<file path="src/rtl/fsm_mon_pkg.sv">
// Shared definitions for the FSM transition monitor: trigger re-arm modes and
// the saturating increment used by every channel counter.
package fsm_mon_pkg;

   localparam int MODE_STICKY   = 0;
   localparam int MODE_PERIODIC = 1;

   function automatic logic [31:0] sat_inc(input logic [31:0] value, input int width);
      logic [31:0] maxVal;
      maxVal = (32'd1 << width) - 32'd1;
      return (value >= maxVal) ? maxVal : value + 32'd1;
   endfunction

endpackage

</file>
<file path="src/rtl/fsm_trans_monitor_if.sv">
// Bundle of observed state, per-channel configuration and monitor results.
// The master drives stimulus and configuration; the monitor is the slave.
interface fsm_trans_monitor_if #(
   parameter int STATE_W = 4,
   parameter int N_CH    = 2,
   parameter int CNT_W   = 8
);
   logic [STATE_W-1:0]      state_cur;
   logic                    state_vld;
   logic [N_CH*STATE_W-1:0] cfg_from;
   logic [N_CH*STATE_W-1:0] cfg_to;
   logic [N_CH*CNT_W-1:0]   cfg_thresh;
   logic [N_CH-1:0]         cfg_en;
   logic [N_CH-1:0]         clr;
   logic [N_CH-1:0]         hit;
   logic [N_CH-1:0]         trig;
   logic [N_CH*CNT_W-1:0]   cnt;
   logic                    any_trig;

   modport master (
      output state_cur, state_vld, cfg_from, cfg_to, cfg_thresh, cfg_en, clr,
      input  hit, trig, cnt, any_trig
   );

   modport slave (
      input  state_cur, state_vld, cfg_from, cfg_to, cfg_thresh, cfg_en, clr,
      output hit, trig, cnt, any_trig
   );
endinterface

</file>
<file path="src/rtl/trans_ctr_ch.sv">
// One watch channel: saturating match counter with a threshold trigger that is
// either held until cleared or pulsed with a counter restart.
module trans_ctr_ch
   import fsm_mon_pkg::*;
#(
   parameter int CNT_W = 8,
   parameter int MODE  = MODE_STICKY
) (
   input  logic             clk,
   input  logic             rst,
   input  logic             i_match,
   input  logic [CNT_W-1:0] i_thresh,
   input  logic             i_clr,
   output logic             o_hit,
   output logic             o_trig,
   output logic [CNT_W-1:0] o_cnt
);
   logic [CNT_W-1:0] r_cnt;
   logic             r_hit;
   logic             r_trig;
   logic [CNT_W-1:0] w_inc;
   logic             w_trigCond;

   assign w_inc      = CNT_W'(sat_inc(32'(r_cnt), CNT_W));
   assign w_trigCond = i_match && (i_thresh != '0) && (w_inc >= i_thresh);

   // A clear beats a coincident match, so that match leaves no trace at all
   always_ff @(posedge clk) begin
      if (rst) begin
         r_cnt  <= '0;
         r_hit  <= 1'b0;
         r_trig <= 1'b0;
      end else if (i_clr) begin
         r_cnt  <= '0;
         r_hit  <= 1'b0;
         r_trig <= 1'b0;
      end else begin
         r_hit <= i_match;
         if (MODE == MODE_PERIODIC) begin
            r_trig <= w_trigCond;
            if (i_match)
               r_cnt <= w_trigCond ? '0 : w_inc;
         end else begin
            r_trig <= r_trig | w_trigCond;
            if (i_match)
               r_cnt <= w_inc;
         end
      end
   end

   assign o_hit  = r_hit;
   assign o_trig = r_trig;
   assign o_cnt  = r_cnt;
endmodule

</file>
<file path="src/rtl/fsm_trans_monitor.sv">
// Multi-channel transition monitor: keeps one cycle of state history and
// hands each channel a match strobe for its programmed (from, to) pair.
module fsm_trans_monitor
   import fsm_mon_pkg::*;
#(
   parameter int STATE_W = 4,
   parameter int N_CH    = 2,
   parameter int CNT_W   = 8,
   parameter int MODE    = MODE_STICKY
) (
   input logic                  clk,
   input logic                  rst,
   fsm_trans_monitor_if.slave   bus
);
   logic [STATE_W-1:0]    r_prevState;
   logic                  r_prevVld;
   logic [N_CH-1:0]       w_match;
   logic [N_CH-1:0]       w_hit;
   logic [N_CH-1:0]       w_trig;
   logic [N_CH*CNT_W-1:0] w_cnt;

   // History always follows the bus, so an invalid cycle breaks the next match
   always_ff @(posedge clk) begin
      if (rst) begin
         r_prevState <= '0;
         r_prevVld   <= 1'b0;
      end else begin
         r_prevState <= bus.state_cur;
         r_prevVld   <= bus.state_vld;
      end
   end

   for (genvar i = 0; i < N_CH; i++) begin : g_ch
      assign w_match[i] = bus.state_vld & r_prevVld & bus.cfg_en[i]
                        & (r_prevState   == bus.cfg_from[i*STATE_W +: STATE_W])
                        & (bus.state_cur == bus.cfg_to[i*STATE_W +: STATE_W]);

      trans_ctr_ch #(
         .CNT_W (CNT_W),
         .MODE  (MODE)
      ) u_ch (
         .clk      (clk),
         .rst      (rst),
         .i_match  (w_match[i]),
         .i_thresh (bus.cfg_thresh[i*CNT_W +: CNT_W]),
         .i_clr    (bus.clr[i]),
         .o_hit    (w_hit[i]),
         .o_trig   (w_trig[i]),
         .o_cnt    (w_cnt[i*CNT_W +: CNT_W])
      );
   end

   assign bus.hit      = w_hit;
   assign bus.trig     = w_trig;
   assign bus.cnt      = w_cnt;
   assign bus.any_trig = |w_trig;
endmodule

</file>
<file path="src/flat_wrapper.sv">
// flat-port wrapper written by rule: the top's interface ports become plain ports
module fsm_trans_monitor_flat import fsm_mon_pkg::*;
#(
   parameter int STATE_W = 4,
   parameter int N_CH    = 2,
   parameter int CNT_W   = 8,
   parameter int MODE    = MODE_STICKY
)
  (clk, rst, bus_state_cur, bus_state_vld, bus_cfg_from, bus_cfg_to, bus_cfg_thresh, bus_cfg_en, bus_clr, bus_hit, bus_trig, bus_cnt, bus_any_trig);
  fsm_trans_monitor_if #(.STATE_W(STATE_W), .N_CH(N_CH), .CNT_W(CNT_W)) bus_i ();
  input logic clk;
  input logic rst;
  input wire logic [$bits(bus_i.state_cur)-1:0] bus_state_cur;
  input wire logic [$bits(bus_i.state_vld)-1:0] bus_state_vld;
  input wire logic [$bits(bus_i.cfg_from)-1:0] bus_cfg_from;
  input wire logic [$bits(bus_i.cfg_to)-1:0] bus_cfg_to;
  input wire logic [$bits(bus_i.cfg_thresh)-1:0] bus_cfg_thresh;
  input wire logic [$bits(bus_i.cfg_en)-1:0] bus_cfg_en;
  input wire logic [$bits(bus_i.clr)-1:0] bus_clr;
  output wire logic [$bits(bus_i.hit)-1:0] bus_hit;
  output wire logic [$bits(bus_i.trig)-1:0] bus_trig;
  output wire logic [$bits(bus_i.cnt)-1:0] bus_cnt;
  output wire logic [$bits(bus_i.any_trig)-1:0] bus_any_trig;
  assign bus_i.state_cur = bus_state_cur;
  assign bus_i.state_vld = bus_state_vld;
  assign bus_i.cfg_from = bus_cfg_from;
  assign bus_i.cfg_to = bus_cfg_to;
  assign bus_i.cfg_thresh = bus_cfg_thresh;
  assign bus_i.cfg_en = bus_cfg_en;
  assign bus_i.clr = bus_clr;
  assign bus_hit = bus_i.hit;
  assign bus_trig = bus_i.trig;
  assign bus_cnt = bus_i.cnt;
  assign bus_any_trig = bus_i.any_trig;
  fsm_trans_monitor #(.STATE_W(STATE_W), .N_CH(N_CH), .CNT_W(CNT_W), .MODE(MODE)) u_core (.clk(clk), .rst(rst), .bus(bus_i));
endmodule
</file>
<file path="config.mk">
export PLATFORM = ihp-sg13g2
export DESIGN_NAME = fsm_trans_monitor_flat
export DESIGN_NICKNAME = d
export VERILOG_FILES = /design/src/rtl/fsm_mon_pkg.sv /design/src/rtl/fsm_trans_monitor_if.sv /design/src/rtl/trans_ctr_ch.sv /design/src/rtl/fsm_trans_monitor.sv /design/src/flat_wrapper.sv
export SDC_FILE = /design/constraint.sdc
export NUM_CORES = 1
export LEC_CHECK = 0
export BUFFER_PORTS_ARGS = -buffer_cell sg13g2_buf_2
export CORE_MARGIN = 20
export CORE_UTILIZATION = 43
export DETAILED_ROUTE_END_ITERATION = 6
export PLACE_DENSITY_LB_ADDON = 0.05
export SYNTH_ARGS = -nofsm -noshare
export SYNTH_HDL_FRONTEND = slang
export SYNTH_SLANG_ARGS = --single-unit
export TNS_END_PERCENT = 50
</file>
<file path="constraint.sdc">
create_clock -name clk -period 1.4 [get_ports clk]
set_input_delay 0.14 -clock clk [delete_from_list [all_inputs] [get_ports clk]]
set_output_delay 0.14 -clock clk [all_outputs]
set_load 0.005 [all_outputs]
</file>
* Word level (Yosys, flattened, before mapping)
Cells that the tools add are included.
** Operators by class
- Add/sub/neg operators :: 2
- Multiply operators :: 0
- Divide/modulo/power cells :: 0
- $lt $le $gt $ge :: 4
- Equality and inequality tests :: 4
- Shifts and indexed selects :: 0
- Muxes and demuxes :: 2
- Bitwise logic cells :: 9
- Reductions and logical operators :: 9
** Operators with widths (number)
- 8-bit by 1-bit adder with 8-bit output (second input constant) :: 2
- 4-bit == test :: 4
- 8-bit greater-or-equal comparator :: 2
- 8-bit greater-or-equal comparator (second input constant) :: 2
- 8-bit 2-to-1 mux :: 2
- 8-bit nonzero test :: 2
- 1-bit bitwise AND :: 7
- 2-bit OR reduction :: 3
- 1-bit logical AND :: 4
- 1-bit OR :: 2
** Word-level totals
- Bits in registers :: 25
- Bits in latches :: 0
- Memory bits (writable) :: 0
- Bits in read-only memories :: 0
- Input bits :: 43
- Word-level logic and storage cells :: 38
- Memories kept :: 0

* Logic depth before layout (Yosys ltp)
Gate-level depths: netlist (run 1).
- Word-level depth :: 7
- Mapped depth :: 9

* Cells and area by module
A second synthesis (run 1) with hierarchy kept.
** Unflattened totals
- Cell total of the unflattened synthesis :: 266
- Area total of the unflattened synthesis :: 3681.2 um2
** By module, submodules not included
- trans_ctr_ch :: instances 2, cells each 115, area an instance 1531.2 um2, seq. area each 489.9 um2
- fsm_trans_monitor :: instances 1, cells each 36, area an instance 618.7 um2, seq. area each 244.9 um2

* Worst setup path before layout (run 1)
Ideal clock, no wire load.
- Path type :: flip-flop to flip-flop
- Start :: register u_core.g_ch[0].u_ch.r_cnt[2]
- End :: register u_core.g_ch[0].u_ch.r_trig
- Setup time :: 0.138 ns
- Data arrival time :: 1.067 ns
- Data required time :: 1.262 ns
- Slack :: 0.195 ns
- Cell stages (with the launch flop) :: 10
- Path buffers :: 3
- Cell sequence :: dfrbpq_1 buf_8 and4_1 buf_8 and3_1 buf_8 a21o_1 and3_1 o21ai_1 a221oi_1
** On the way
- Cells in the longest elaborated chain, start to end :: 5
- Elaborated cells between the ends (all ways) :: 6
** RTL lines
- start, declared :: RTL line trans_ctr_ch.sv:18 : logic [CNT_W-1:0] r_cnt;
- start signal, assigned :: RTL line trans_ctr_ch.sv:42 : r_cnt <= w_trigCond ? '0 : w_inc;
- start signal, assigned :: RTL line trans_ctr_ch.sv:46 : r_cnt <= w_inc;
- 8-bit by 1-bit adder with 8-bit output / 8-bit greater-or-equal comparator (equally long branches) :: RTL line fsm_mon_pkg.sv:11 : return (value >= maxVal) ? maxVal : value + 32'd1;
- 8-bit 2-to-1 mux (*) :: RTL line fsm_mon_pkg.sv:11
- 8-bit greater-or-equal comparator (*) :: RTL line trans_ctr_ch.sv:25 : assign w_trigCond = i_match && (i_thresh != '0) && (w_inc >= i_thresh);
- 1-bit logical AND (*) :: RTL line trans_ctr_ch.sv:25
- 1-bit OR (*) :: RTL line trans_ctr_ch.sv:44 : r_trig <= r_trig | w_trigCond;
- end signal, assigned :: RTL line trans_ctr_ch.sv:40 : r_trig <= w_trigCond;
- end signal, assigned :: RTL line trans_ctr_ch.sv:44
- end, declared :: RTL line trans_ctr_ch.sv:20 : logic r_trig;
Every way passes the cells marked *; elsewhere a longest branch is shown, timed or not.
A chain may end at the register's enable or synchronous reset.

* Worst setup path in the final report (run 1)
- Start :: register u_core.r_prevState[0]
- End :: register u_core.g_ch[0].u_ch.r_cnt[1]
** On the way
- Cells in the longest elaborated chain, start to end :: 3
** RTL lines
- start, declared :: RTL line fsm_trans_monitor.sv:15 : logic [STATE_W-1:0] r_prevState;
- start signal, assigned :: RTL line fsm_trans_monitor.sv:28 : r_prevState <= bus.state_cur;
- 4-bit == test :: RTL line fsm_trans_monitor.sv:35 : & (r_prevState == bus.cfg_from[i*STATE_W +: STATE_W])
- 1-bit bitwise AND :: RTL line fsm_trans_monitor.sv:35
- 1-bit bitwise AND :: RTL line fsm_trans_monitor.sv:36 : & (bus.state_cur == bus.cfg_to[i*STATE_W +: STATE_W]);
No other way between the ends.

==> results of run 1 <==
-- power by group --
part	total, mW	internal [mW]	switching, mW
Clock	0.293	0.139	0.155
Combinational	0.135	0.0688	0.0665
Sequential	0.972	0.969	0.00347
Total	1.40	1.18	0.225
-- layer usage --
layer / vias to the layer above / wire length, µm
Metal5: - / 0
Metal1: 1125 / -
Metal2: 847 / 3803
Metal3: 30 / 4069
Metal4: 0 / 122
-- critical path, cell delays in order (launching register included) --
cell      delay (ps)
dfrbpq_1         200
xnor2_1          100
nand4_1          190
nor3_2           290
buf_2            180
and4_1           170
nor3_1            40
-- worst min path at each step --
stage | to | slack, ps | from
floorplan | u_core.r_prevState[0] | 190 | rst
global placement | u_core.r_prevVld | 310 | bus_state_vld
detailed placement | u_core.r_prevVld | 310 | bus_state_vld
CTS | u_core.r_prevVld | 100 | bus_state_vld
global route | u_core.r_prevVld | 100 | bus_state_vld
finish | u_core.r_prevVld | 110 | bus_state_vld
-- sequential cells by signal, summed over array words and instances, names as in the netlist --
name / cells
u_core.r_prevVld: 1
u_core.g_ch.u_ch.o_hit: 2
u_core.r_prevState: 4
u_core.g_ch.u_ch.o_cnt: 16
u_core.g_ch.u_ch.o_trig: 2
-- metrics by stage --
stage                 util  total power [mW]  setup WS, ps  cells
floorplan                -             1.053         194.9    285
global placement    0.5446             1.117         168.9    351
detailed placement  0.5446             1.120         133.2    351
CTS                 0.5558             1.414         118.6    359
global route        0.5558             1.453         22.21    359
finish              0.5558             1.401         109.6    359
-- logic make-up after synthesis --
| logic type | Yosys count | synth area share |
|---|---|---|
| mux | 2 | 0.01008 |
| other cells | 1 | 0.002016 |
| compound gates | 67 | 0.1879 |
| buf+inv | 30 | 0.07359 |
| xor+xnor | 16 | 0.06452 |
| simple gates | 120 | 0.3216 |
| flops | 25 | 0.3403 |
-- final cells by class --
cell class | count | share of cell area
multi-input combinational | 205 | 0.4772
tie | 25 | 0.04117
timing repair buffer | 85 | 0.1700
clock buffer | 5 | 0.01647
inverter | 11 | 0.01359
sequential | 25 | 0.2779
clock inverter | 3 | 0.003705
-- placed cells by master (no fill, tap or decap) --
cell / instances
nor2b_1: 9
nor2_1: 19
a21oi_1: 29
nand4_1: 6
dfrbpq_1: 25
buf_2: 64
and2_1: 7
nor4_2: 1
inv_1: 14
a221oi_1: 6
nand2_1: 10
nand2b_1: 8
and4_1: 9
xnor2_1: 16
mux2_1: 2
buf_4: 5
and3_1: 5
tiehi: 25
nand3b_1: 1
a22oi_1: 8
nor3_2: 2
o21ai_1: 18
buf_8: 1
nor4_1: 7
nor3_1: 17
buf_1: 20
a21o_1: 6
or2_1: 7
nand3_1: 12
==> impl_metrics.yaml, run 1 <==
floorplan:
  core_area_um2: 7929
  start_util: 0.4540
  design.die.area_um2: 17290
  ioPinCount: 64
  nWellTaps: 0
  die_h_um: 131.5
  rows: 23
  chipWidth_um: 131.5
power:
  pwr_density_cell_nw_per_um2: 317.9
  power.leakage_nw: 232.2
  ir_drop_mv: 2.689
setup_path:
  r2r-start: "u_core.r_prevState[0]"
  r2r_cells: 6
  crit_arrival_ps: 1360
  critPathCaptureType: "register"
  worst_setup_path_start_kind: "register"
  rrSetupSlack_ps: 110
  path_class: "register to register"
  setup.worst_path.end: "u_core.g_ch[0].u_ch.o_cnt[1]"
  cp_data_required_time_ps: 1470
  r2r_end: "u_core.g_ch[0].u_ch.o_cnt[1]"
  crit_start: "u_core.r_prevState[0]"
  crit_path_max_fanout: 8
layout:
  final_layout_size_suffix_gt1_frac: 0.2033
  fillers: 487
  multi_input_area_um2: 2103
  diodes: 0
  area_delta_synth_final_pct: 22.43
  nNetsFinal: 401
  stdcell_area_um2: 4407
  seqCellArea_um2: 1225
global_routing:
  track_usage: 0.06461
  grt_overflow: 0
  use_metal4: 0
  grt_pass1_vias: 2145
  grt-busiest-layer: "Metal2"
  grt_start_max_net_pins: 9
  grtUsagemetal2: 0.1418
  grt_pass1_wl_um: 12900
  grt_use_metal3: 0.1188
  antenna_found_initial: 0
placed_design:
  dpl_cell_area_um2: 4318
  io_buffers: 63
  globalplace.congestion: 0.6018
  hpwl_um: 6665
routing:
  drt-total-wl_um: 7995
  wl_per_cell_um: 22.27
  drt_iter0_drc: 108
  vias: 2002
  via_per_inst: 5.577
  drtAntennaViolNets: 0
  remaining_drc_errors: 0
  drt_first_pass_iters: 4
synthesis:
  synth_common_cells: "a21oi_1, dfrbpq_1, nor2_1, o21ai_1, nor3_1"
  avgSynthCellArea_um2: 13.79
  ys_types: 28
  synth_top_cell_by_area: "dfrbpq_1"
  synth_most_common_cell: "a21oi_1"
  synth.cell_area_um2: 3600
  synth_warnings: 1
  synth-main-ff-cell: "dfrbpq_1"
  synthCells: 261
  yosysSeqAreaShare: 0.3403
  yosys-top-cells-area: "dfrbpq_1, a21oi_1, xnor2_1, o21ai_1, nor3_1"
  yosys.area.top_type_share: 0.3403
  synth-seq-cells: 25
clocking:
  clk_latency_ps: 190
  cts_root_buf: "buf_4"
  postCtsSetupBuffers: 0
  clock_tree.buffer_depth: 2
  numCtsBuffers: 5
  clock_sinks: 25
  ctsResizeCount: 0
  cts.clk_slew.worst_paths_ps: 50
  htree_levels: 2
  ctsHoldBuffers: 0
  cts_tree: "built"
timing:
  hold_violations: 0
  post-route-min-period_ps: 1290
  tightest_slew_ps: 279.1
  fin_skew_ps: 3.125
  max_freq_mhz: 774.9
  tns_ps: 0
  drv_fanout: 0
  period_share: 0.9217
  max_slew_margin: 0.8887
  slew_viol_final: 0
  setup_viol: 0
  rsz0062_at_grt: "no"
  whs_ps: 111.3
worst_hold_path:
  hold_depth: 2
  min_path_type: "input pin to register"
flow_run:
  maxCapViolCount: 0
outcome:
  outcome: "complete, no violations"
Power figures use the tool's default switching activity.
==> run 2, diff against run 1 <==
Settings changed: ABC_AREA from default to 1.
==> impl_metrics.yaml, run 2 <==
outcome:
  outcome: "complete, no violations"
setup_path:
  crit_path_max_fanout: 4
  worst_setup_path_start_kind: "register"
  path_class: "register to register"
  cp_data_required_time_ps: 1480
  critPathCaptureType: "register"
  crit_arrival_ps: 1390
  rrSetupSlack_ps: 80
layout:
  final_cell_mix: "buf_2, inv_1, nand2_1"
  diodes: 0
  final_layout_size_suffix_gt1_frac: 0.2481
  fillers: 485
  final_common_cell: "buf_2"
  utilization: 0.5729
  final_cells: 399
  area_delta_synth_final_pct: 27.87
  largest_reg_flops: 16
  nNetsFinal: 441
  stdcell_area_um2: 4471
synthesis:
  synth.cell_area_um2: 3496
  synth_top_cell_by_area: "dfrbpq_1"
  avgSynthCellArea_um2: 12.14
  synth_warnings: 1
  yosys-top-cells-area: "dfrbpq_1, inv_1, nand2_1, a21oi_1, o21ai_1"
  synth_most_common_cell: "inv_1"
  synth-main-ff-cell: "dfrbpq_1"
  yosysSeqAreaShare: 0.3503
  synthCells: 288
  synth_common_cells: "inv_1, nand2_1, nor2_1, a21oi_1, dfrbpq_1"
  yosys.area.top_type_share: 0.3503
  ys_types: 26
  synth-seq-cells: 25
clocking:
  cts.clk_slew.worst_paths_ps: 50
  clk_latency_ps: 190
  numCtsBuffers: 5
  cts_tree: "built"
  clock_tree.buffer_depth: 2
  clock_sinks: 25
  htree_levels: 2
  ctsHoldBuffers: 0
  cts_root_buf: "buf_4"
routing:
  wl_per_cell_um: 19.59
  drt_iter0_drc: 68
  via_per_inst: 5.170
  drt_first_pass_iters: 4
  drt-total-wl_um: 7815
  remaining_drc_errors: 0
  drtAntennaViolNets: 0
  vias: 2063
timing:
  rsz0062_at_grt: "yes"
  post-route-min-period_ps: 1318
  hold_violations: 0
  setup_viol: 0
  tns_ps: 0
  max_freq_mhz: 758.9
  fin_skew_ps: 3.024
  max_slew_margin: 0.9236
  drv_fanout: 0
  whs_ps: 101.9
  tightest_slew_ps: 191.6
  period_share: 0.9413
  slew_viol_final: 0
global_routing:
  grt_pass1_wl_um: 12230
  grt_start_max_net_pins: 8
  antenna_found_initial: 0
  grt_pass1_vias: 2086
  grt_use_metal3: 0.09969
  track_usage: 0.06332
  grt-busiest-layer: "Metal2"
  grtUsagemetal2: 0.1617
  use_metal4: 0
  grt_overflow: 0
floorplan:
  nWellTaps: 0
  rows: 23
  start_util: 0.4480
  chipWidth_um: 130.2
  design.die.area_um2: 16940
  ioPinCount: 64
  die_h_um: 130.2
  core_area_um2: 7804
power:
  pwr_density_cell_nw_per_um2: 317.3
  power.leakage_nw: 219.5
  ir_drop_mv: 2.460
placed_design:
  globalplace.congestion: 0.5299
  hpwl_um: 6812
  io_buffers: 63
  dpl_cell_area_um2: 4344
  dp.cells: 389
worst_hold_path:
  min_path_type: "input pin to register"
flow_run:
  maxCapViolCount: 0
## run 2: changes by cell type after synthesis, moves of 8 or more
cell,before,now
and4_1,9,0
buf_1,14,6
inv_1,11,59
nand2_1,10,38
nand2_2,0,8
nor3_1,17,7
## run 2: worst max-delay path: stages (launching register included)
cell	delay, ps
dfrbpq_2	200
inv_1	50
nor3_2	110
nand3_1	130
nor3_2	180
nor2_2	80
nor2_1	80
a21oi_2	40
nand2_1	40
nand2_1	40
nand2_1	50
nand2_2	50
nand2_2	40
nand2_2	50
a21oi_2	60
## run 2: repair_timing
item | CTS | global route
pin swaps | 1 | 5
endpoints found under the hold margin | 0 | 0
resized for setup | 0 | 9
setup buffers | 1 | 1
setup endpoints to repair | 1 | 2
## run 2: layout make-up
cell class	count	area (µm²)	share of cell area
multi-input cells	197	1911	0.4274
flip-flops and latches	25	1236	0.2764
repair buffers	85	733.0	0.1640
inverters	59	321.1	0.07183
tie cells	25	181.4	0.04058
clock buffers	5	72.58	0.01623
clock inverters	3	16.33	0.003653
## run 2: cell families (layout without fill, tap and decap cells)
kind of cell    after synthesis  count (layout)  synth area share
compound gates               62              62            0.1733
xor+xnor                     14              14           0.05813
buf+inv                      65             152            0.1043
flops                        25              25            0.3503
other cells                   1              25          0.002076
simple gates                121             121            0.3119
## run 2: worst paths after layout
kind | depth (start not counted) | start | endpoint
worst max-delay path | 14 | u_core.g_ch[1].u_ch.o_cnt[2] | u_core.g_ch[1].u_ch.o_trig
worst min register to register | 2 | u_core.g_ch[1].u_ch.o_trig | u_core.g_ch[1].u_ch.o_trig
worst max register to register | 14 | u_core.g_ch[1].u_ch.o_cnt[2] | u_core.g_ch[1].u_ch.o_trig
worst min-delay path | 2 | bus_state_vld | u_core.r_prevVld
## run 2: where the power goes
| group | switching (mW) | total (mW) | internal [mW] |
|---|---|---|---|
| combinational | 0.0831 | 0.147 | 0.0640 |
| sequential | 0.00444 | 0.974 | 0.970 |
| clock | 0.158 | 0.297 | 0.139 |
| total | 0.246 | 1.42 | 1.17 |
## run 2: per-layer routing
layer	part of all wire	routed length (µm)
Metal2	0.56	4412
Metal3	0.43	3329
Metal4	0.0093	73
Metal5	0	0
## run 2: through the flow
step / power, mW / setup slack, ps
after global placement: 1.130 / 10.09
after global routing: 1.482 / -44.29
after floorplan: 1.061 / 123.0
after detailed placement: 1.132 / 2.283
after CTS: 1.433 / 26.94
final: 1.418 / 82.24
